This design was run with modified .lib files in place of the original ASAP7 PDK's. Gate delays, capacitances and power were changed (see the excerpt below), so these are not the results of the original ASAP7. The PDK's .lef, .gds and wire RC files are unchanged.

===== src/rtl/adder_cmd_sequencer_if.sv =====
// Bus bundle between the adder command sequencer and its surroundings:
// the UART RX/TX byte streams and the adder operand/handshake lines.
// The master modport is the sequencer's view. The slave modport is the
// environment's view: the UART blocks and the adder datapath.
interface adder_cmd_sequencer_if;
  // UART RX byte stream
  logic       rx_valid;
  logic [7:0] rx_data;
  // UART TX byte stream
  logic       tx_valid;
  logic [7:0] tx_data;
  logic       tx_ready;
  // Adder datapath
  logic [7:0] r1;
  logic [7:0] r2;
  logic       subtract;
  logic       adder_start;
  logic [7:0] adder_data;
  logic       adder_rdy;
  // Status
  logic       busy;
  logic       rx_drop;

  modport master (
    input  rx_valid, rx_data, tx_ready, adder_data, adder_rdy,
    output tx_valid, tx_data, r1, r2, subtract, adder_start, busy, rx_drop
  );

  modport slave (
    output rx_valid, rx_data, tx_ready, adder_data, adder_rdy,
    input  tx_valid, tx_data, r1, r2, subtract, adder_start, busy, rx_drop
  );
endinterface


===== src/rtl/adder_cmd_sequencer.sv =====
// Adder command sequencer: the initiator side of the Lab2 adder handshake.
// It parses "<digit><op><digit>" from the console RX stream, ignoring spaces.
// It launches the combinational adder with a one-cycle start pulse and waits
// for the adder's ready pulse, with a timeout.
// It then sends the returned character, followed by CR LF, to the TX stream.
// A parse error sends ERR_CHAR in place of the result.
// An adder timeout sends TMO_CHAR in place of the result.
// Every output is registered.
module adder_cmd_sequencer #(
  parameter int unsigned RDY_TIMEOUT = 16,
  parameter logic [7:0]  ERR_CHAR    = 8'h23,
  parameter logic [7:0]  TMO_CHAR    = 8'h21
) (
  input  logic                 clk,
  input  logic                 rst,
  adder_cmd_sequencer_if.master bus
);

  localparam int unsigned TW = (RDY_TIMEOUT > 2) ? $clog2(RDY_TIMEOUT) : 1;

  // The timeout decision is taken while timer still holds RDY_TIMEOUT-2.
  // At that point the incremented count reaches RDY_TIMEOUT-1.
  // As a result, the timeout character is presented exactly RDY_TIMEOUT
  // cycles after the start pulse.
  localparam logic [TW-1:0] TMO_LAST = TW'(RDY_TIMEOUT - 2);

  localparam logic [7:0] CH_SPACE = 8'h20;
  localparam logic [7:0] CH_PLUS  = 8'h2B;
  localparam logic [7:0] CH_MINUS = 8'h2D;
  localparam logic [7:0] CH_CR    = 8'h0D;
  localparam logic [7:0] CH_LF    = 8'h0A;

  typedef enum logic [3:0] {
    IDLE,
    GET_OP,
    GET_OP2,
    ISSUE,
    WAIT_RDY,
    ERR,
    SEND_RES,
    SEND_CR,
    SEND_LF
  } state_t;

  state_t        state;
  logic [TW-1:0] timer;

  logic is_digit;
  logic is_space;
  logic rx_char;
  logic parse_state;
  logic tx_accept;

  // Character classification and handshake qualifiers
  always_comb begin
    is_digit    = (bus.rx_data[7:4] == 4'h3);
    is_space    = (bus.rx_data == CH_SPACE);
    rx_char     = bus.rx_valid && !is_space;
    parse_state = (state == IDLE) || (state == GET_OP) || (state == GET_OP2);
    tx_accept   = bus.tx_valid && bus.tx_ready;
  end

  // Sequencer FSM with registered outputs
  always_ff @(posedge clk) begin
    if (rst) begin
      state           <= IDLE;
      timer           <= '0;
      bus.r1          <= '0;
      bus.r2          <= '0;
      bus.subtract    <= 1'b0;
      bus.adder_start <= 1'b0;
      bus.tx_valid    <= 1'b0;
      bus.tx_data     <= '0;
      bus.busy        <= 1'b0;
      bus.rx_drop     <= 1'b0;
    end else begin
      bus.adder_start <= 1'b0;
      bus.rx_drop     <= bus.rx_valid && !parse_state;

      unique case (state)
        IDLE: begin
          if (rx_char) begin
            bus.busy <= 1'b1;
            if (is_digit) begin
              bus.r1 <= bus.rx_data;
              state  <= GET_OP;
            end else begin
              state  <= ERR;
            end
          end
        end

        GET_OP: begin
          if (rx_char) begin
            if (bus.rx_data == CH_PLUS) begin
              bus.subtract <= 1'b0;
              state        <= GET_OP2;
            end else if (bus.rx_data == CH_MINUS) begin
              bus.subtract <= 1'b1;
              state        <= GET_OP2;
            end else begin
              state        <= ERR;
            end
          end
        end

        GET_OP2: begin
          if (rx_char) begin
            if (is_digit) begin
              bus.r2          <= bus.rx_data;
              bus.adder_start <= 1'b1;
              state           <= ISSUE;
            end else begin
              state           <= ERR;
            end
          end
        end

        ISSUE: begin
          timer <= '0;
          state <= WAIT_RDY;
        end

        WAIT_RDY: begin
          if (bus.adder_rdy) begin
            bus.tx_data  <= bus.adder_data;
            bus.tx_valid <= 1'b1;
            state        <= SEND_RES;
          end else begin
            timer <= timer + 1'b1;
            if (timer == TMO_LAST) begin
              bus.tx_data  <= TMO_CHAR;
              bus.tx_valid <= 1'b1;
              state        <= SEND_RES;
            end
          end
        end

        ERR: begin
          bus.tx_data  <= ERR_CHAR;
          bus.tx_valid <= 1'b1;
          state        <= SEND_RES;
        end

        SEND_RES: begin
          if (tx_accept) begin
            bus.tx_data <= CH_CR;
            state       <= SEND_CR;
          end
        end

        SEND_CR: begin
          if (tx_accept) begin
            bus.tx_data <= CH_LF;
            state       <= SEND_LF;
          end
        end

        SEND_LF: begin
          if (tx_accept) begin
            bus.tx_valid <= 1'b0;
            bus.busy     <= 1'b0;
            state        <= IDLE;
          end
        end

        default: begin
          bus.tx_valid <= 1'b0;
          bus.busy     <= 1'b0;
          state        <= IDLE;
        end
      endcase
    end
  end

endmodule

===== src/flat_wrapper.sv =====
// flat-port wrapper written by rule: the top's interface ports become plain ports
module adder_cmd_sequencer_flat 
#(
  parameter int unsigned RDY_TIMEOUT = 16,
  parameter logic [7:0]  ERR_CHAR    = 8'h23,
  parameter logic [7:0]  TMO_CHAR    = 8'h21
)
  (clk, rst, bus_rx_valid, bus_rx_data, bus_tx_ready, bus_adder_data, bus_adder_rdy, bus_tx_valid, bus_tx_data, bus_r1, bus_r2, bus_subtract, bus_adder_start, bus_busy, bus_rx_drop);
  adder_cmd_sequencer_if bus_i ();
  input  logic clk;
  input  logic rst;
  input wire logic [$bits(bus_i.rx_valid)-1:0] bus_rx_valid;
  input wire logic [$bits(bus_i.rx_data)-1:0] bus_rx_data;
  input wire logic [$bits(bus_i.tx_ready)-1:0] bus_tx_ready;
  input wire logic [$bits(bus_i.adder_data)-1:0] bus_adder_data;
  input wire logic [$bits(bus_i.adder_rdy)-1:0] bus_adder_rdy;
  output wire logic [$bits(bus_i.tx_valid)-1:0] bus_tx_valid;
  output wire logic [$bits(bus_i.tx_data)-1:0] bus_tx_data;
  output wire logic [$bits(bus_i.r1)-1:0] bus_r1;
  output wire logic [$bits(bus_i.r2)-1:0] bus_r2;
  output wire logic [$bits(bus_i.subtract)-1:0] bus_subtract;
  output wire logic [$bits(bus_i.adder_start)-1:0] bus_adder_start;
  output wire logic [$bits(bus_i.busy)-1:0] bus_busy;
  output wire logic [$bits(bus_i.rx_drop)-1:0] bus_rx_drop;
  assign bus_i.rx_valid = bus_rx_valid;
  assign bus_i.rx_data = bus_rx_data;
  assign bus_i.tx_ready = bus_tx_ready;
  assign bus_i.adder_data = bus_adder_data;
  assign bus_i.adder_rdy = bus_adder_rdy;
  assign bus_tx_valid = bus_i.tx_valid;
  assign bus_tx_data = bus_i.tx_data;
  assign bus_r1 = bus_i.r1;
  assign bus_r2 = bus_i.r2;
  assign bus_subtract = bus_i.subtract;
  assign bus_adder_start = bus_i.adder_start;
  assign bus_busy = bus_i.busy;
  assign bus_rx_drop = bus_i.rx_drop;
  adder_cmd_sequencer #(.RDY_TIMEOUT(RDY_TIMEOUT), .ERR_CHAR(ERR_CHAR), .TMO_CHAR(TMO_CHAR)) u_core (.clk(clk), .rst(rst), .bus(bus_i));
endmodule

===== config.mk =====
export PLATFORM = asap7
export DESIGN_NAME = adder_cmd_sequencer_flat
export DESIGN_NICKNAME = d
export VERILOG_FILES = /design/src/rtl/adder_cmd_sequencer_if.sv /design/src/rtl/adder_cmd_sequencer.sv /design/src/flat_wrapper.sv
export SDC_FILE = /design/constraint.sdc
export NUM_CORES = 1
export LEC_CHECK = 0
export BUFFER_PORTS_ARGS = -buffer_cell BUFx2_ASAP7_75t_R
export CAP_MARGIN = 25
export CORE_MARGIN = 2.5
export CORE_UTILIZATION = 35
export CORNER = TC
export DETAILED_ROUTE_END_ITERATION = 16
export GPL_TIMING_DRIVEN = 0
export PLACE_DENSITY = 0.65
export SYNTH_ARGS = -nofsm -noshare
export SYNTH_HDL_FRONTEND = slang
export SYNTH_SLANG_ARGS = --single-unit
export TC_NLDM_LIB_FILES = /design/modified/asap7sc7p5t_AO_RVT_TT_nldm_211120.lib /design/modified/asap7sc7p5t_INVBUF_RVT_TT_nldm_220122.lib /design/modified/asap7sc7p5t_OA_RVT_TT_nldm_211120.lib /design/modified/asap7sc7p5t_SIMPLE_RVT_TT_nldm_211120.lib /design/modified/asap7sc7p5t_SEQ_RVT_TT_nldm_220123.lib

===== constraint.sdc =====
# times in ps, capacitances in fF
create_clock -name clk -period 414 [get_ports clk]
set_input_delay 62.1 -clock clk [delete_from_list [all_inputs] [get_ports clk]]
set_output_delay 62.1 -clock clk [all_outputs]
set_load 0.5 [all_outputs]

===== asap7_excerpts/config.mk =====
# From asap7/config.mk (excerpt)
# A value set with ?= is a default, which the design's own settings replace.
export DONT_USE_CELLS          = *x1p*_ASAP7* *xp*_ASAP7*
export DONT_USE_CELLS          += SDF* ICG*
export MIN_ROUTING_LAYER       ?= M2
export MIN_CLK_ROUTING_LAYER   ?= M4
export MAX_ROUTING_LAYER       ?= M7

===== asap7_excerpts/tech.lef =====
# From asap7/lef/asap7_tech_1x_201209.lef (excerpt)
LAYER M2
  TYPE ROUTING ;
  DIRECTION HORIZONTAL ;
  WIDTH 0.018 ;
  PITCH 0.045 0.036 ;
END M2
LAYER M3
  TYPE ROUTING ;
  DIRECTION VERTICAL ;
  PITCH 0.036 ;
  WIDTH 0.018 ;
END M3
LAYER M4
  TYPE ROUTING ;
  DIRECTION HORIZONTAL ;
  PITCH 0.048 ;
  WIDTH 0.024 ;
END M4
LAYER M5
  TYPE ROUTING ;
  DIRECTION VERTICAL ;
  PITCH 0.048 ;
  WIDTH 0.024 ;
END M5
LAYER M6
  TYPE ROUTING ;
  DIRECTION HORIZONTAL ;
  PITCH 0.064 ;
  WIDTH 0.032 ;
END M6
LAYER M7
  TYPE ROUTING ;
  DIRECTION VERTICAL ;
  PITCH 0.064 ;
  WIDTH 0.032 ;
  TYPE ROUTING ;
  DIRECTION VERTICAL ;
END M7
# From asap7/lef/asap7sc7p5t_28_R_1x_220121a.lef (excerpt)
SITE asap7sc7p5t
  CLASS CORE ;
  SIZE 0.054 BY 0.270 ;
END asap7sc7p5t

===== asap7_excerpts/setRC.tcl =====
# From asap7/setRC.tcl (excerpt)
# kohm/um and fF/um, for estimates until the routed wires are extracted.
set_layer_rc -layer M2 -resistance 4.62311E-02 -capacitance 1.84542E-01
set_layer_rc -layer M3 -resistance 3.63251E-02 -capacitance 1.53955E-01
set_layer_rc -layer M4 -resistance 2.03083E-02 -capacitance 1.89434E-01
set_layer_rc -layer M5 -resistance 1.93005E-02 -capacitance 1.71593E-01
set_layer_rc -layer M6 -resistance 1.18619E-02 -capacitance 1.76146E-01
set_layer_rc -layer M7 -resistance 1.25311E-02 -capacitance 1.47030E-01
set_wire_rc -signal -resistance 3.23151E-02 -capacitance 1.73323E-01
set_wire_rc -clock -resistance 5.13971E-02 -capacitance 1.44549E-01

===== asap7_excerpts/modified/cells.lib =====
/* modified .lib: these are not the original PDK's values */
/* An excerpt, not the whole library; the values are the modified ones that the flow read. It holds,
   for a selection of cell families, the type with the most total area after synthesis (run 1). Some
   cells of the worst setup path after layout (run 1) are included. Delay tables are given for some
   arcs of that path, cut to the rows and columns near its slews and loads. Of an arc's conditions,
   only those that set its delay on the path are kept. Further tables are examples, with their first
   few index points only. All files have the units and conditions of the first. Other cells,
   attributes and tables are omitted. */
/* /design/modified/asap7sc7p5t_AO_RVT_TT_nldm_211120.lib (modified) */
library (asap7sc7p5t_AO_RVT_TT_nldm_211120) {
  delay_model : table_lookup;
  capacitive_load_unit (1,ff);
  leakage_power_unit : "1pW";
  time_unit : "1ps";
  voltage_unit : "1V";
  nom_voltage : 0.7;
  lu_table_template (delay_template_7x7_x1) {
    variable_1 : input_net_transition;
    variable_2 : total_output_net_capacitance;
  }
  cell (AO221x1_ASAP7_75t_R) {
    area : 0.1458;
    pin (Y) {
      direction : output;
      function : "(A1 * A2) + (B1 * B2) + (C)";
      timing () {
        related_pin : "A1";
        timing_sense : positive_unate;
        timing_type : combinational;
        when : "(A2 * !B1 * !B2 * !C)";
        cell_rise (delay_template_7x7_x1) {
          index_1 ("20, 40, 80");
          index_2 ("1.44, 2.88");
          values ( \
            "31.4289, 37.2782", \
            "37.1905, 43.04", \
            "46.0057, 51.8747" \
          );
        }
      }
    }
    pin (A1) {
      direction : input;
      capacitance : 0.476629;
    }
    pin (A2) {
      direction : input;
      capacitance : 0.441982;
    }
    pin (B1) {
      direction : input;
      capacitance : 0.523014;
    }
    pin (B2) {
      direction : input;
      capacitance : 0.489804;
    }
    pin (C) {
      direction : input;
      capacitance : 0.486475;
    }
  }
  cell (AOI21x1_ASAP7_75t_R) {
    area : 0.11664;
    leakage_power () {
      value : 102.837;
    }
    pin (Y) {
      direction : output;
      function : "(!A1 * !B) + (!A2 * !B)";
    }
    pin (A1) {
      direction : input;
      capacitance : 1.12365;
    }
    pin (A2) {
      direction : input;
      capacitance : 0.972922;
    }
    pin (B) {
      direction : input;
      capacitance : 1.14571;
    }
  }
}
/* /design/modified/asap7sc7p5t_INVBUF_RVT_TT_nldm_220122.lib (modified) */
library (asap7sc7p5t_INVBUF_RVT_TT_nldm_211120) {
  lu_table_template (delay_template_7x7_x1) {
    variable_1 : input_net_transition;
    variable_2 : total_output_net_capacitance;
  }
  power_lut_template (power_template_7x7_x1) {
    variable_1 : input_transition_time;
    variable_2 : total_output_net_capacitance;
  }
  cell (BUFx2_ASAP7_75t_R) {
    area : 0.0729;
    leakage_power () {
      value : 77.7628;
    }
    pin (Y) {
      direction : output;
      function : "A";
      timing () {
        related_pin : "A";
        timing_sense : positive_unate;
        timing_type : combinational;
        cell_rise (delay_template_7x7_x1) {
          index_1 ("10, 20, 40");
          index_2 ("5.76, 11.52, 23.04");
          values ( \
            "30.6514, 43.0795, 67.7357", \
            "34.0579, 46.4831, 71.1903", \
            "40.0927, 52.5711, 77.2148" \
          );
        }
      }
    }
    pin (A) {
      direction : input;
      capacitance : 0.470166;
    }
  }
  cell (BUFx6f_ASAP7_75t_R) {
    area : 0.1458;
    pin (Y) {
      direction : output;
      function : "A";
      timing () {
        related_pin : "A";
        timing_sense : positive_unate;
        timing_type : combinational;
        cell_fall (delay_template_7x7_x1) {
          index_1 ("5, 10, 20");
          index_2 ("2.88, 5.76");
          values ( \
            "17.1243, 19.5526", \
            "19.1007, 21.5311", \
            "22.9612, 25.3572" \
          );
        }
      }
    }
    pin (A) {
      direction : input;
      capacitance : 1.05853;
    }
  }
  cell (INVx1_ASAP7_75t_R) {
    area : 0.04374;
    leakage_power () {
      value : 31.2069;
    }
    pin (Y) {
      direction : output;
      function : "!A";
      timing () {
        related_pin : "A";
        timing_sense : negative_unate;
        timing_type : combinational;
        cell_rise (delay_template_7x7_x1) {
          index_1 ("10, 20, 40");
          index_2 ("1.44, 2.88");
          values ( \
            "10.4543, 15.5816", \
            "13.7417, 19.0481", \
            "18.6287, 25.4125" \
          );
        }
      }
      internal_power () {
        related_pin : "A";
        rise_power (power_template_7x7_x1) {
          index_1 ("5, 10, 20");
          index_2 ("0.72, 1.44, 2.88");
          values ( \
            "0.144675, 0.148461, 0.151018", \
            "0.138322, 0.141893, 0.142987", \
            "0.136094, 0.138352, 0.142839" \
          );
        }
      }
    }
    pin (A) {
      direction : input;
      capacitance : 0.638526;
    }
  }
}
/* /design/modified/asap7sc7p5t_OA_RVT_TT_nldm_211120.lib (modified) */
library (asap7sc7p5t_OA_RVT_TT_nldm_211120) {
  lu_table_template (delay_template_7x7_x1) {
    variable_1 : input_net_transition;
    variable_2 : total_output_net_capacitance;
  }
  power_lut_template (power_template_7x7_x1) {
    variable_1 : input_transition_time;
    variable_2 : total_output_net_capacitance;
  }
  cell (OA211x2_ASAP7_75t_R) {
    area : 0.11664;
    leakage_power () {
      value : 112.497;
    }
    pin (Y) {
      direction : output;
      function : "(A1 * B * C) + (A2 * B * C)";
      timing () {
        related_pin : "B";
        timing_sense : positive_unate;
        timing_type : combinational;
        when : "(A1 * A2 * C)";
        cell_fall (delay_template_7x7_x1) {
          index_1 ("10, 20, 40");
          index_2 ("1.44, 2.88");
          values ( \
            "39.4139, 43.7396", \
            "42.9453, 47.2501", \
            "51.0687, 55.3166" \
          );
        }
      }
      internal_power () {
        related_pin : "C";
        when : "(!A1 * A2 * B)";
        rise_power (power_template_7x7_x1) {
          index_1 ("5, 10");
          index_2 ("1.44, 2.88, 5.76");
          values ( \
            "0.220766, 0.228017, 0.237282", \
            "0.218453, 0.225868, 0.23577" \
          );
        }
      }
    }
    pin (A1) {
      direction : input;
      capacitance : 0.400235;
    }
    pin (A2) {
      direction : input;
      capacitance : 0.423865;
    }
    pin (B) {
      direction : input;
      capacitance : 0.322926;
    }
    pin (C) {
      direction : input;
      capacitance : 0.331652;
    }
  }
}
/* /design/modified/asap7sc7p5t_SIMPLE_RVT_TT_nldm_211120.lib (modified) */
library (asap7sc7p5t_SIMPLE_RVT_TT_nldm_211120) {
  lu_table_template (delay_template_7x7_x1) {
    variable_1 : input_net_transition;
    variable_2 : total_output_net_capacitance;
  }
  cell (AND3x1_ASAP7_75t_R) {
    area : 0.08748;
    leakage_power () {
      value : 51.3876;
    }
    pin (Y) {
      direction : output;
      function : "(A * B * C)";
      timing () {
        related_pin : "A";
        timing_sense : positive_unate;
        timing_type : combinational;
        cell_rise (delay_template_7x7_x1) {
          index_1 ("5, 10, 20");
          index_2 ("0.72, 1.44, 2.88");
          values ( \
            "14.018, 16.4388, 20.5787", \
            "14.8474, 17.2984, 21.3907", \
            "16.6817, 19.0622, 23.1949" \
          );
        }
      }
    }
    pin (A) {
      direction : input;
      capacitance : 0.436419;
    }
    pin (B) {
      direction : input;
      capacitance : 0.409231;
    }
    pin (C) {
      direction : input;
      capacitance : 0.408695;
    }
  }
  cell (NAND2x1_ASAP7_75t_R) {
    area : 0.08748;
    leakage_power () {
      value : 49.2672;
    }
    pin (Y) {
      direction : output;
      function : "(!A) + (!B)";
      timing () {
        related_pin : "B";
        timing_sense : negative_unate;
        timing_type : combinational;
        cell_fall (delay_template_7x7_x1) {
          index_1 ("10, 20, 40");
          index_2 ("0.72, 1.44");
          values ( \
            "9.77248, 12.3294", \
            "12.259, 15.7306", \
            "15.4844, 20.279" \
          );
        }
      }
    }
    pin (A) {
      direction : input;
      capacitance : 0.782245;
    }
    pin (B) {
      direction : input;
      capacitance : 0.782361;
    }
  }
  cell (NOR2x1_ASAP7_75t_R) {
    area : 0.08748;
    leakage_power () {
      value : 65.6502;
    }
    pin (Y) {
      direction : output;
      function : "(!A * !B)";
      timing () {
        related_pin : "A";
        timing_sense : negative_unate;
        timing_type : combinational;
        cell_rise (delay_template_7x7_x1) {
          index_1 ("5, 10, 20");
          index_2 ("0.72, 1.44");
          values ( \
            "8.45149, 11.0064", \
            "9.82071, 12.3957", \
            "11.9946, 14.86" \
          );
        }
      }
    }
    pin (A) {
      direction : input;
      capacitance : 0.981333;
    }
    pin (B) {
      direction : input;
      capacitance : 0.996836;
    }
  }
  cell (OR4x1_ASAP7_75t_R) {
    area : 0.10206;
    leakage_power () {
      value : 47.9665;
    }
    pin (Y) {
      direction : output;
      function : "(A) + (B) + (C) + (D)";
      timing () {
        related_pin : "A";
        timing_sense : positive_unate;
        timing_type : combinational;
        cell_rise (delay_template_7x7_x1) {
          index_1 ("5, 10, 20");
          index_2 ("0.72, 1.44, 2.88");
          values ( \
            "10.5273, 12.9185, 17.4605", \
            "11.8493, 14.2292, 18.7754", \
            "14.1229, 16.5043, 21.0563" \
          );
        }
      }
    }
    pin (A) {
      direction : input;
      capacitance : 0.649831;
    }
    pin (B) {
      direction : input;
      capacitance : 0.601522;
    }
    pin (C) {
      direction : input;
      capacitance : 0.597077;
    }
    pin (D) {
      direction : input;
      capacitance : 0.618283;
    }
  }
  cell (XOR2x2_ASAP7_75t_R) {
    area : 0.16038;
    leakage_power () {
      value : 217.758;
    }
    pin (Y) {
      direction : output;
      function : "(A * !B) + (!A * B)";
      timing () {
        related_pin : "A";
        timing_sense : positive_unate;
        timing_type : combinational;
        when : "!B";
        cell_rise (delay_template_7x7_x1) {
          index_1 ("5, 10");
          index_2 ("1.44, 2.88");
          values ( \
            "20.6056, 24.1002", \
            "21.6847, 25.1769" \
          );
        }
      }
    }
    pin (A) {
      direction : input;
      capacitance : 0.837962;
    }
    pin (B) {
      direction : input;
      capacitance : 0.884548;
    }
  }
}
/* /design/modified/asap7sc7p5t_SEQ_RVT_TT_nldm_220123.lib (modified) */
library (asap7sc7p5t_SEQ_RVT_TT_nldm_220123) {
  lu_table_template (delay_template_7x7) {
    variable_1 : input_net_transition;
    variable_2 : total_output_net_capacitance;
  }
  power_lut_template (passive_power_template_7x1) {
    variable_1 : input_transition_time;
  }
  cell (DFFHQNx1_ASAP7_75t_R) {
    area : 0.2916;
    leakage_power () {
      value : 176.897;
    }
    pin (QN) {
      direction : output;
      function : "IQN";
      timing () {
        related_pin : "CLK";
        timing_sense : non_unate;
        timing_type : rising_edge;
        cell_fall (delay_template_7x7) {
          index_1 ("20, 40");
          index_2 ("2.88, 5.76, 11.52");
          values ( \
            "44.1285, 52.705, 66.9423", \
            "48.0116, 56.5897, 70.8375" \
          );
        }
      }
    }
    pin (CLK) {
      direction : input;
      capacitance : 0.479483;
      internal_power () {
        when : "(!D * !QN)";
        fall_power (passive_power_template_7x1) {
          index_1 ("5, 10, 20");
          values ( \
            "0.803372, 0.798567, 0.790308" \
          );
        }
      }
    }
    pin (D) {
      direction : input;
      capacitance : 0.56441;
    }
    ff (IQN,IQNN) {
      clocked_on : "CLK";
      next_state : "!D";
    }
  }
}

# results with the modified .lib
* Use of the excerpt's cells after synthesis (run 1)
** Cells by type
- DFFHQNx1 :: count 37, area of all instances 10.789 sq um
- INVx1 :: count 41, area of all instances 1.793 sq um
- OA211x2 :: count 15, area of all instances 1.750 sq um
- NAND2x1 :: count 18, area of all instances 1.575 sq um
- BUFx2 :: count 19, area of all instances 1.385 sq um
- BUFx6f :: count 8, area of all instances 1.166 sq um
- AND3x1 :: count 13, area of all instances 1.137 sq um
- AOI21x1 :: count 7, area of all instances 0.816 sq um
- OR4x1 :: count 5, area of all instances 0.510 sq um
- AO221x1 :: count 3, area of all instances 0.437 sq um
- NOR2x1 :: count 5, area of all instances 0.437 sq um
- XOR2x2 :: count 2, area of all instances 0.321 sq um
- other types (27) :: count 62, area of all instances 7.509 sq um
- total :: count 235, area of all instances 29.627 sq um

* Slew, load and delay along the final worst setup path (run 1)
Extracted parasitics: loads include the wires, and delays are computed at the effective capacitance, not at the whole load.
** Start of the path
- Path type :: flip-flop to flip-flop
- Launch clock arrival :: 55.7 ps
** Arcs
- DFFHQNx1 :: timing arc CLK -> QN, transitions rise -> fall, input wire delay 0.0 ps, input slew 38.9 ps, fanout 7, output load 4.97 fF, arc delay 53.5 ps
- INVx1 :: timing arc A -> Y, transitions fall -> rise, input wire delay 1.0 ps, input slew 35.6 ps, fanout 3, output load 1.56 fF, arc delay 18.0 ps
- BUFx2 :: timing arc A -> Y, transitions rise -> rise, input wire delay 0.1 ps, input slew 20.7 ps, fanout 10, output load 7.68 fF, arc delay 37.9 ps
- AO221x1 :: timing arc A1 -> Y, transitions rise -> rise, input wire delay 1.4 ps, input slew 42.4 ps, fanout 2, output load 1.68 fF, arc delay 38.7 ps
- BUFx6f :: timing arc A -> Y, transitions rise -> rise, input wire delay 0.1 ps, input slew 20.0 ps, fanout 10, output load 6.76 fF, arc delay 24.2 ps
- NAND2x1 :: timing arc B -> Y, transitions rise -> fall, input wire delay 1.6 ps, input slew 16.8 ps, fanout 1, output load 0.44 fF, arc delay 10.2 ps
- OA211x2 :: timing arc B -> Y, transitions fall -> fall, input wire delay 0.0 ps, input slew 10.8 ps, fanout 1, output load 1.12 fF, arc delay 38.7 ps
- BUFx6f :: timing arc A -> Y, transitions fall -> fall, input wire delay 0.1 ps, input slew 15.2 ps, fanout 1, output load 0.62 fF, arc delay 19.2 ps
** End of the path
- Arrival time :: 300.4 ps
- Data required time :: 470.3 ps
- Slack :: 169.9 ps

# results with the modified .lib
==> reports/qor.csv, run 1 <==
metric;value;unit
top post-synthesis cells by count;INVx1, DFFHQNx1, BUFx2, NAND2x1, OA211x2;
GP Congestion;0.5165;
antenna viol nets, final;0;
post-route setup TNS;0;ps
# setup viols final;0;
Netlist cell types;39;
xor/xnor share of the synthesized area;0.01624;
combinational share of power;0.432;
Hold Crit Class;in2reg;
Seq/Total Area, Yosys;0.3642;
worst hold slack;35.19;ps
CTS Buf Count;5;
Row Count;33;
largest family of logic cells by synthesized area;simple AND/OR/NAND/NOR gates;
worst vdd ir;3.149;mV
Routed WL;643;um
postcts setup bufs;0;
first-pass GRT wire length;988;um
Starting Density;0.3644;
async set-or-reset flop fraction in the synthesized netlist;0;
Die X;14.20;um
synthesized area;29.63;um2
Worst EP arrival;300;ps
clk sinks;37;
vias;2124;
post-DP HPWL;522.3;um
Clock Skew;5.290;ps
latest clock arrival within the worst-skew pair;57;ps
Static Leak;0.02175;uW
Gate Count Post-Synth;235;
Worst-Margin Slew;62.22;ps
share of layout cells above drive strength 1;0.4708;
Vert. Die Dim;14.20;um
syn_nets;256;
H-tree Lvls;2;
Compound-Gate Fraction of Synth Area;0.2111;
Period minus WS final;244.1;ps
Sw Ratio;0.2775;
pin count of the biggest net entering global routing;13;
critical path class;reg2reg;
net switching power;124.9;uW
routed wl M3;287;um
Final Hold Fails;0;
clock root buffer;BUFx2;
cts repair resizes;0;
M4 WL post-DR;59;um
syn avg cell area;0.1261;um2
cells taking the most area after synthesis;DFFHQNx1, INVx1, OA211x2;
Max-slew headroom;0.8056;
adder-cell share of the synthesized area;0;
top cell type's share of synthesized area;0.3642;
sequential share of power;0.439;
full die area;201.6;um2
Synth area leader;DFFHQNx1;
post-synthesis register bit count;37;
DRT Pass-1 Iters;3;
I/O Buffers;48;
internal power;325.2;uW
RSZ-0062 raised after global routing;false;
critical path fanouts, max;10;
count leader, synth;INVx1;
most used flip-flop cell after synthesis;DFFHQNx1;
fin. max-slew vios;0;
status;completed;
CTS Buffer Depth;2;
Hold Buf Count CTS;0;
Layout area overhead;20.22;%
Worst-path clk slew;40;ps
CTS tree;built;
Vias/cell;5.950;
clock share of power;0.128;
antenna cells;0;
total track usage;0.03881;
number of max-cap violations;0;
simple-gate portion of the synthesized area;0.2466;
vias in the first global route;1896;
Detailed Route Iter0 Violations;51;
Worst Path Required;470;ps
Synth Warn #;1;
Worst setup SP type;flop;
fin nets;311;
core area;81.31;um2
Residual DRC;0;
P per Cell Area;12640;mW/mm2
Routed M2 length;251;um
grt total ovfl;0;
Finished Core Util;0.4380;
WL/cell;1.801;um
Peak Freq;4097;MHz
ratio of final minimum period to clock period;0.5896;
Crit. End Element;flop;
IO Count;50;
-- worst paths after layout --
kind / start / endpoint / slack [ps] / cells after the start
hold reg to reg: u_core.bus.busy / u_core.bus.busy / 37 / 1
hold / removal: rst / u_core.state[2] / 35 / 3
setup reg to reg: u_core.state[1] / u_core.bus.tx_data[1] / 170 / 7
setup / recovery: u_core.state[1] / u_core.bus.tx_data[1] / 170 / 7
-- worst max-delay path, stage by stage (launching register included) --
cell and delay [ps]:
DFFHQNx1 54, INVx1 18, BUFx2 38, AO221x1 39, BUFx6f 24, NAND2x1 10
OA211x2 39, BUFx6f 19
-- flip-flops by register name, indices dropped and copies added, names as in the netlist --
register	cells
u_core.state	4
u_core.bus.r1	8
u_core.bus.rx_drop	1
u_core.bus.adder_start	1
u_core.bus.r2	8
u_core.bus.tx_data	8
u_core.timer	4
u_core.bus.busy	1
u_core.bus.subtract	1
u_core.bus.tx_valid	1
-- per-layer routing --
layer,up-vias,GRT usage,part of all wire
M5,0,0.02046,0.070
M3,105,0.07271,0.45
M2,1110,0.07953,0.39
M4,35,0.01769,0.092
M7,-,0,0
M6,0,0,0
M1,874,-,-
-- power by group through the flow --
| stage | Clock, uW | Combinational [uW] | Sequential [uW] |
|---|---|---|---|
| 2_1_floorplan | 0 | 161 | 204 |
| 3_3_place_gp | 0 | 195 | 205 |
| 3_5_place_dp | 0 | 195 | 205 |
| 4_1_cts | 58.9 | 196 | 198 |
| 5_1_grt | 61.7 | 204 | 199 |
| 6_report | 57.8 | 195 | 198 |
-- cell usage in the layout, fill, tap and decap left out, drive strengths merged, types with 4 or more instances in the layout --
master,instances
DFFHQN,37
NOR2,5
OR4,5
BUF,83
OA211,15
AND3,13
INV,46
AND4,4
NAND3,5
AND2,12
AO21,7
OA21,7
AO221,4
AOI21,7
NAND2,19
-- stage by stage --
stage	cells	total power [uW]	instance area, um2	setup WS (ps)
4_1_cts	357	452.6	35.62	171.5
5_1_grt	357	464.2	35.62	162.0
3_3_place_gp	349	399.9	35.05	142.0
3_5_place_dp	349	400.5	35.05	141.0
2_1_floorplan	235	364.7	29.63	174.8
6_report	357	450.1	35.62	169.9
-- kinds of logic (layout without fill, tap and decap cells) --
| group | Yosys count | in the layout |
|---|---|---|
| buffers and inverters | 73 | 129 |
| and+or+nand+nor | 72 | 72 |
| AOI/OAI and AO/OA | 50 | 50 |
| DFF | 37 | 37 |
| xor gates and xnor gates | 3 | 3 |
-- cell type report --
type / instances / area (um2)
Sequential cell: 37 / 10.79
Tap cell: 66 / 1.925
Buffer: 30 / 2.843
Clock buffer: 5 / 0.3645
Fill cell: 448 / 45.69
Inverter: 43 / 1.954
Timing Repair Buffer: 48 / 3.499
Multi-Input combinational cell: 125 / 14.04
Clock inverter: 3 / 0.2041
Power figures use the tool's default switching activity.
==> run 2, diff against run 1 <==
- clock period: 414 -> 245 ps (I/O delays scaled with it)
# results with the modified .lib
==> run 2 against run 1 <==
Against the previous run: design area grew 0.90%; global-route usage is the same; non-clock buffer count grew 2; total power grew 71%; clock power grew 69%; sequential power grew 69%; hold slack lost 25 ps.
==> reports/qor.csv, run 2 (synthesis results as in run 1) <==
metric;value;unit
Worst Reg-to-Reg Cells;8;
worst vdd ir;5.529;mV
IO Count;50;
biggest regs;u_core.bus.r1 x8, u_core.bus.r2 x8, u_core.bus.tx_data x8;
crit path buf inv count;3;
crit-path cells;BUFx6f > AND2x2 > AND4x1 > AO221x1 > BUFx6f > NAND2x1 > OA211x2 > BUFx6f;
Hold Crit Class;in2reg;
Static Leak;0.02200;uW
Placed Cells;349;
most used cell, CP;BUFx6f;
Row Count;33;
full die area;201.6;um2
Hold Buf Count CTS;0;
P per Cell Area;21460;mW/mm2
Period minus WS final;233.1;ps
latest clock arrival within the worst-skew pair;57;ps
Worst-Margin Slew;61.56;ps
Vias/cell;5.903;
Vert. Die Dim;14.20;um
Final Hold Fails;0;
fill cell count;448;
number of max-cap violations;0;
Layout area overhead;21.31;%
vias in the first global route;1896;
routed wl M3;290;um
reg-to-reg slack, setup;12;ps
Crit. End Element;flop;
Routed WL;647;um
Peak Freq;4290;MHz
CTS Buffer Depth;2;
GP Congestion;0.5165;
final worst slack;11.92;ps
status;completed;
Max-slew headroom;0.8076;
CTS tree;built;
share of layout cells above drive strength 1;0.4778;
commonest non-fill, non-tap cell in the layout;BUFx2;
critical path class;reg2reg;
fin nets;313;
Worst Path Required;301;ps
I/O Buffers;48;
slowest stage delay, CP;41;ps
clock root buffer;BUFx2;
antenna cells;0;
clk sinks;37;
post-DP HPWL;522.3;um
M4 WL post-DR;62;um
Residual DRC;0;
total track usage;0.03881;
critical path fanouts, max;10;
first-pass GRT wire length;988;um
WL/cell;1.802;um
Detailed Route Iter0 Violations;40;
core area;81.31;um2
hold path cells;3;
Routed M2 length;249;um
HP Start;rst;
crit-path leading delay family;buffers and inverters;
DRT Pass-1 Iters;3;
Worst-path clk slew;39;ps
CTS Buf Count;5;
DP Worst Slack;-2.670;ps
Clock Skew;4.960;ps
pin count of the biggest net entering global routing;13;
antenna viol nets, final;0;
# setup viols final;0;
Reg-to-Reg Start;u_core.state[0];
Die X;14.20;um
Starting Density;0.3644;
Worst setup SP type;flop;
vias;2119;
Slowest-stage cell, CP;DFFHQNx1;
Reg2Reg Capture Point;u_core.bus.tx_data[1];
RSZ-0062 raised after global routing;false;
grt total ovfl;0;
ratio of final minimum period to clock period;0.9514;
fin. max-slew vios;0;
Worst EP arrival;290;ps
final cell count without fillers;359;
Endpoint, Worst Hold;u_core.bus.tx_data[5];
most frequent cells in the layout;BUFx2, INVx1, DFFHQNx1, NAND2x1, OA211x2;
H-tree Lvls;2;
run 2: area by class of cell:
| class | instances | area, um2 | area share |
|---|---|---|---|
| Buffer | 30 | 2.858 | 0.07951 |
| Clock buffer | 5 | 0.3645 | 0.01014 |
| Clock inverter | 3 | 0.2041 | 0.005680 |
| Inverter | 43 | 1.954 | 0.05436 |
| Multi-Input combinational cell | 125 | 14.17 | 0.3943 |
| Sequential cell | 37 | 10.79 | 0.3002 |
| Tap cell | 66 | 1.925 | 0.05355 |
| Timing Repair Buffer | 50 | 3.674 | 0.1022 |
run 2: metrics by stage:
step           TNS [ps]  cell area [um2]  total power, uW  utilization  hold slack (ps)
2_1_floorplan         0            29.63            616.3            -            36.89
3_5_place_dp     -5.244            35.05            676.7       0.4311            38.42
6_report              0            35.94            771.4       0.4420            9.830
5_1_grt               0            35.94            796.1       0.4420            8.096
3_3_place_gp     -3.343            35.05            675.8       0.4311            38.03
4_1_cts               0            35.62            764.7       0.4380            8.345
run 2: how the worst max path moves through the flow:
| stage | slack, ps | startpoint | cells after the start | endpoint |
|---|---|---|---|---|
| after global placement | -2 | bus_rx_data[2] | 7 | u_core.state[1] |
| after global routing | 5 | u_core.state[1] | 7 | u_core.bus.tx_data[3] |
| after floorplan | 23 | u_core.state[0] | 7 | u_core.state[0] |
| after CTS | 3 | u_core.state[1] | 7 | u_core.bus.tx_data[3] |
| after detailed placement | -3 | bus_rx_data[2] | 7 | u_core.state[0] |
| final | 12 | u_core.state[0] | 8 | u_core.bus.tx_data[1] |
run 2: repair_timing:
item,in CTS,in global routing
endpoints found under the setup margin,0,4
gates resized for setup,0,2
setup buffers,0,2
run 2: worst register-to-register path, delay by kind of cell, from the launching register on:
family / cells / stage delay, ps
buf+inv: 3 / 68
compound gates: 2 / 67
simple gates: 3 / 57
flops: 1 / 41
run 2: routing by layer:
metal  global-route usage  vias to the layer above  part of all wire
M6                      0                        0                 0
M4                0.01769                       35             0.096
M7                      0                        -                 0
M1                      -                      877                 -
M2                0.07953                     1094              0.38
M5                0.02046                        0             0.070
M3                0.07271                      113              0.45
run 2: power breakdown:
| group | internal, uW | switching (uW) |
|---|---|---|
| clock | 34.8 | 62.6 |
| sequential | 317 | 16.6 |
| combinational | 206 | 134 |
| total | 558 | 213 |
==> run 3, diff against run 2 <==
- CORE_MARGIN: 2.5 -> not set
- clock period: 245 -> 240 ps (I/O delays scaled with it)
# results with the modified .lib
==> run 3 against run 2 <==
Against the previous run: sequential cell count unchanged; via count about the same; clock skew is 0.96 ps higher; highest routed layer unchanged; first-iteration DRC count rose by 43%; utilization rose by 0.16 points; total power up 3.4%; hold slack worse by 3.3 ps; wire length decreased by 14%; clock power increased by 11%; largest cell class unchanged; fmax rose by 0.19%.
==> reports/qor.csv, run 3 (synthesis results as in run 1) <==
metric;value;unit
fill cell count;430;
Sequential cell area;10.79;um2
Worst-path clk slew;44;ps
post-DP HPWL;431.1;um
P per Cell Area;22110;mW/mm2
fin nets;314;
Crit. End Element;flop;
clock root buffer;BUFx2;
slowest stage delay, CP;46;ps
fin. max-slew vios;0;
IO Count;50;
crit-path cells;INVx1 > BUFx2 > AO221x1 > BUFx6f > NAND2x1 > OA211x2 > BUFx6f;
routed wl M3;241;um
core area;81.31;um2
Period minus WS final;232.6;ps
Placed Cells;349;
RSZ-0062 raised after global routing;false;
critical path fanouts, max;10;
Final Hold Fails;0;
Finished Core Util;0.4436;
DRT Pass-1 Iters;4;
Layout area overhead;21.75;%
WL/cell;1.539;um
Peak Freq;4298;MHz
vias;2120;
I/O Buffers;48;
most frequent cells in the layout;BUFx2, INVx1, DFFHQNx1, NAND2x1, OA211x2;
Hold Crit Class;in2reg;
number of max-cap violations;0;
Worst EP arrival;291;ps
end of the critical path;u_core.bus.tx_data[3];
M4 WL post-DR;45;um
Vias/cell;5.889;
Die X;11.20;um
Max-slew headroom;0.8056;
footprint of the multi-input gates;14.17;um2
Worst setup SP type;flop;
Hold Buf Count CTS;0;
first-pass GRT wire length;883;um
Worst Reg-to-Reg Cells;7;
DP Worst Slack;-7.849;ps
clk sinks;37;
reg-to-reg slack, setup;7;ps
status;completed;
Routed WL;554;um
Worst setup startpoint;u_core.state[1];
CTS tree;built;
CTS Buffer Depth;2;
Vert. Die Dim;11.20;um
Detailed Route Iter0 Violations;57;
final cell count without fillers;360;
commonest non-fill, non-tap cell in the layout;BUFx2;
grt total ovfl;0;
total track usage;0.05475;
Slowest-stage cell, CP;DFFHQNx1;
Worst-Margin Slew;62.20;ps
Row Count;33;
antenna cells;0;
full die area;125.4;um2
Reg-to-Reg Start;u_core.state[1];
post-layout power;797.6;uW
final worst slack;7.356;ps
H-tree Lvls;2;
share of layout cells above drive strength 1;0.4796;
Reg2Reg Capture Point;u_core.bus.tx_data[3];
vias in the first global route;2004;
antenna viol nets, final;0;
biggest regs;u_core.bus.r1 x8, u_core.bus.r2 x8, u_core.bus.tx_data x8;
Starting Density;0.3644;
GP Congestion;0.5110;
crit path buf inv count;4;
worst vdd ir;5.846;mV
most used cell, CP;BUFx6f;
ratio of final minimum period to clock period;0.9694;
Static Leak;0.02211;uW
crit-path leading delay family;buffers and inverters;
pin count of the biggest net entering global routing;14;
latest clock arrival within the worst-skew pair;59;ps
CP Depth;7;
Routed M2 length;232;um
Residual DRC;0;
# setup viols final;0;
critical path class;reg2reg;
CTS Buf Count;5;
Worst Path Required;298;ps
Clock Skew;5.917;ps
run 3: changes by cell type in the layout (fill, tap and decap cells not counted):
cell,change
BUFx2,+1
INVx2,-2
INVx3,+2
INVx4,-1
INVx6,+1
run 3: tightest hold or removal path: cells and delay by family:
family	cells	cell delay, ps
buffers and inverters	1	20
AND/OR/NAND/NOR	1	15
AO/OA/AOI/OAI	1	8
run 3: how the worst min path moves through the flow:
stage | slack [ps] | start | depth (start not counted) | to
after floorplan | 37 | u_core.bus.busy | 1 | u_core.bus.busy
after global placement | 38 | u_core.bus.r1[4] | 1 | u_core.bus.r1[4]
after detailed placement | 39 | u_core.bus.busy | 1 | u_core.bus.busy
after CTS | 5 | rst | 3 | u_core.state[2]
after global routing | 6 | rst | 3 | u_core.state[2]
final | 7 | rst | 3 | u_core.state[2]
run 3: layer usage:
metal | vias up | global-route usage | part of all wire
M7 | - | 0 | 0
M6 | 0 | 0 | 0
M5 | 0 | 0.02798 | 0.061
M4 | 29 | 0.01818 | 0.081
M3 | 102 | 0.09626 | 0.44
M2 | 1110 | 0.1275 | 0.42
M1 | 879 | - | -
run 3: report_power, final:
group / leakage, uW / internal (uW) / switching, uW
logic: 0.0154 / 213 / 138
clock network: 0.000382 / 38.3 / 69.2
registers: 0.00630 / 324 / 15.5
run 3: what timing repair did:
item,CTS,global route
resized for setup,0,1
pin swaps,0,3
setup buffers,2,1
setup endpoints to repair,2,2
run 3: layout make-up:
| type | instances | area share |
|---|---|---|
| Inverter | 43 | 0.05416 |
| Sequential cell | 37 | 0.2991 |
| Clock buffer | 5 | 0.01011 |
| Tap cell | 66 | 0.05335 |
| Buffer | 30 | 0.07882 |
| Timing Repair Buffer | 51 | 0.1043 |
| Multi-Input combinational cell | 125 | 0.3929 |
| Clock inverter | 3 | 0.007276 |
run 3: stage by stage:
step	hold slack, ps	TNS (ps)	cell area [um2]
floorplan	36.89	0	29.63
global placement	38.31	-13.07	35.05
detailed placement	38.76	-15.58	35.05
CTS	5.063	0	35.85
global route	5.515	0	36.07
finish	6.527	0	36.07
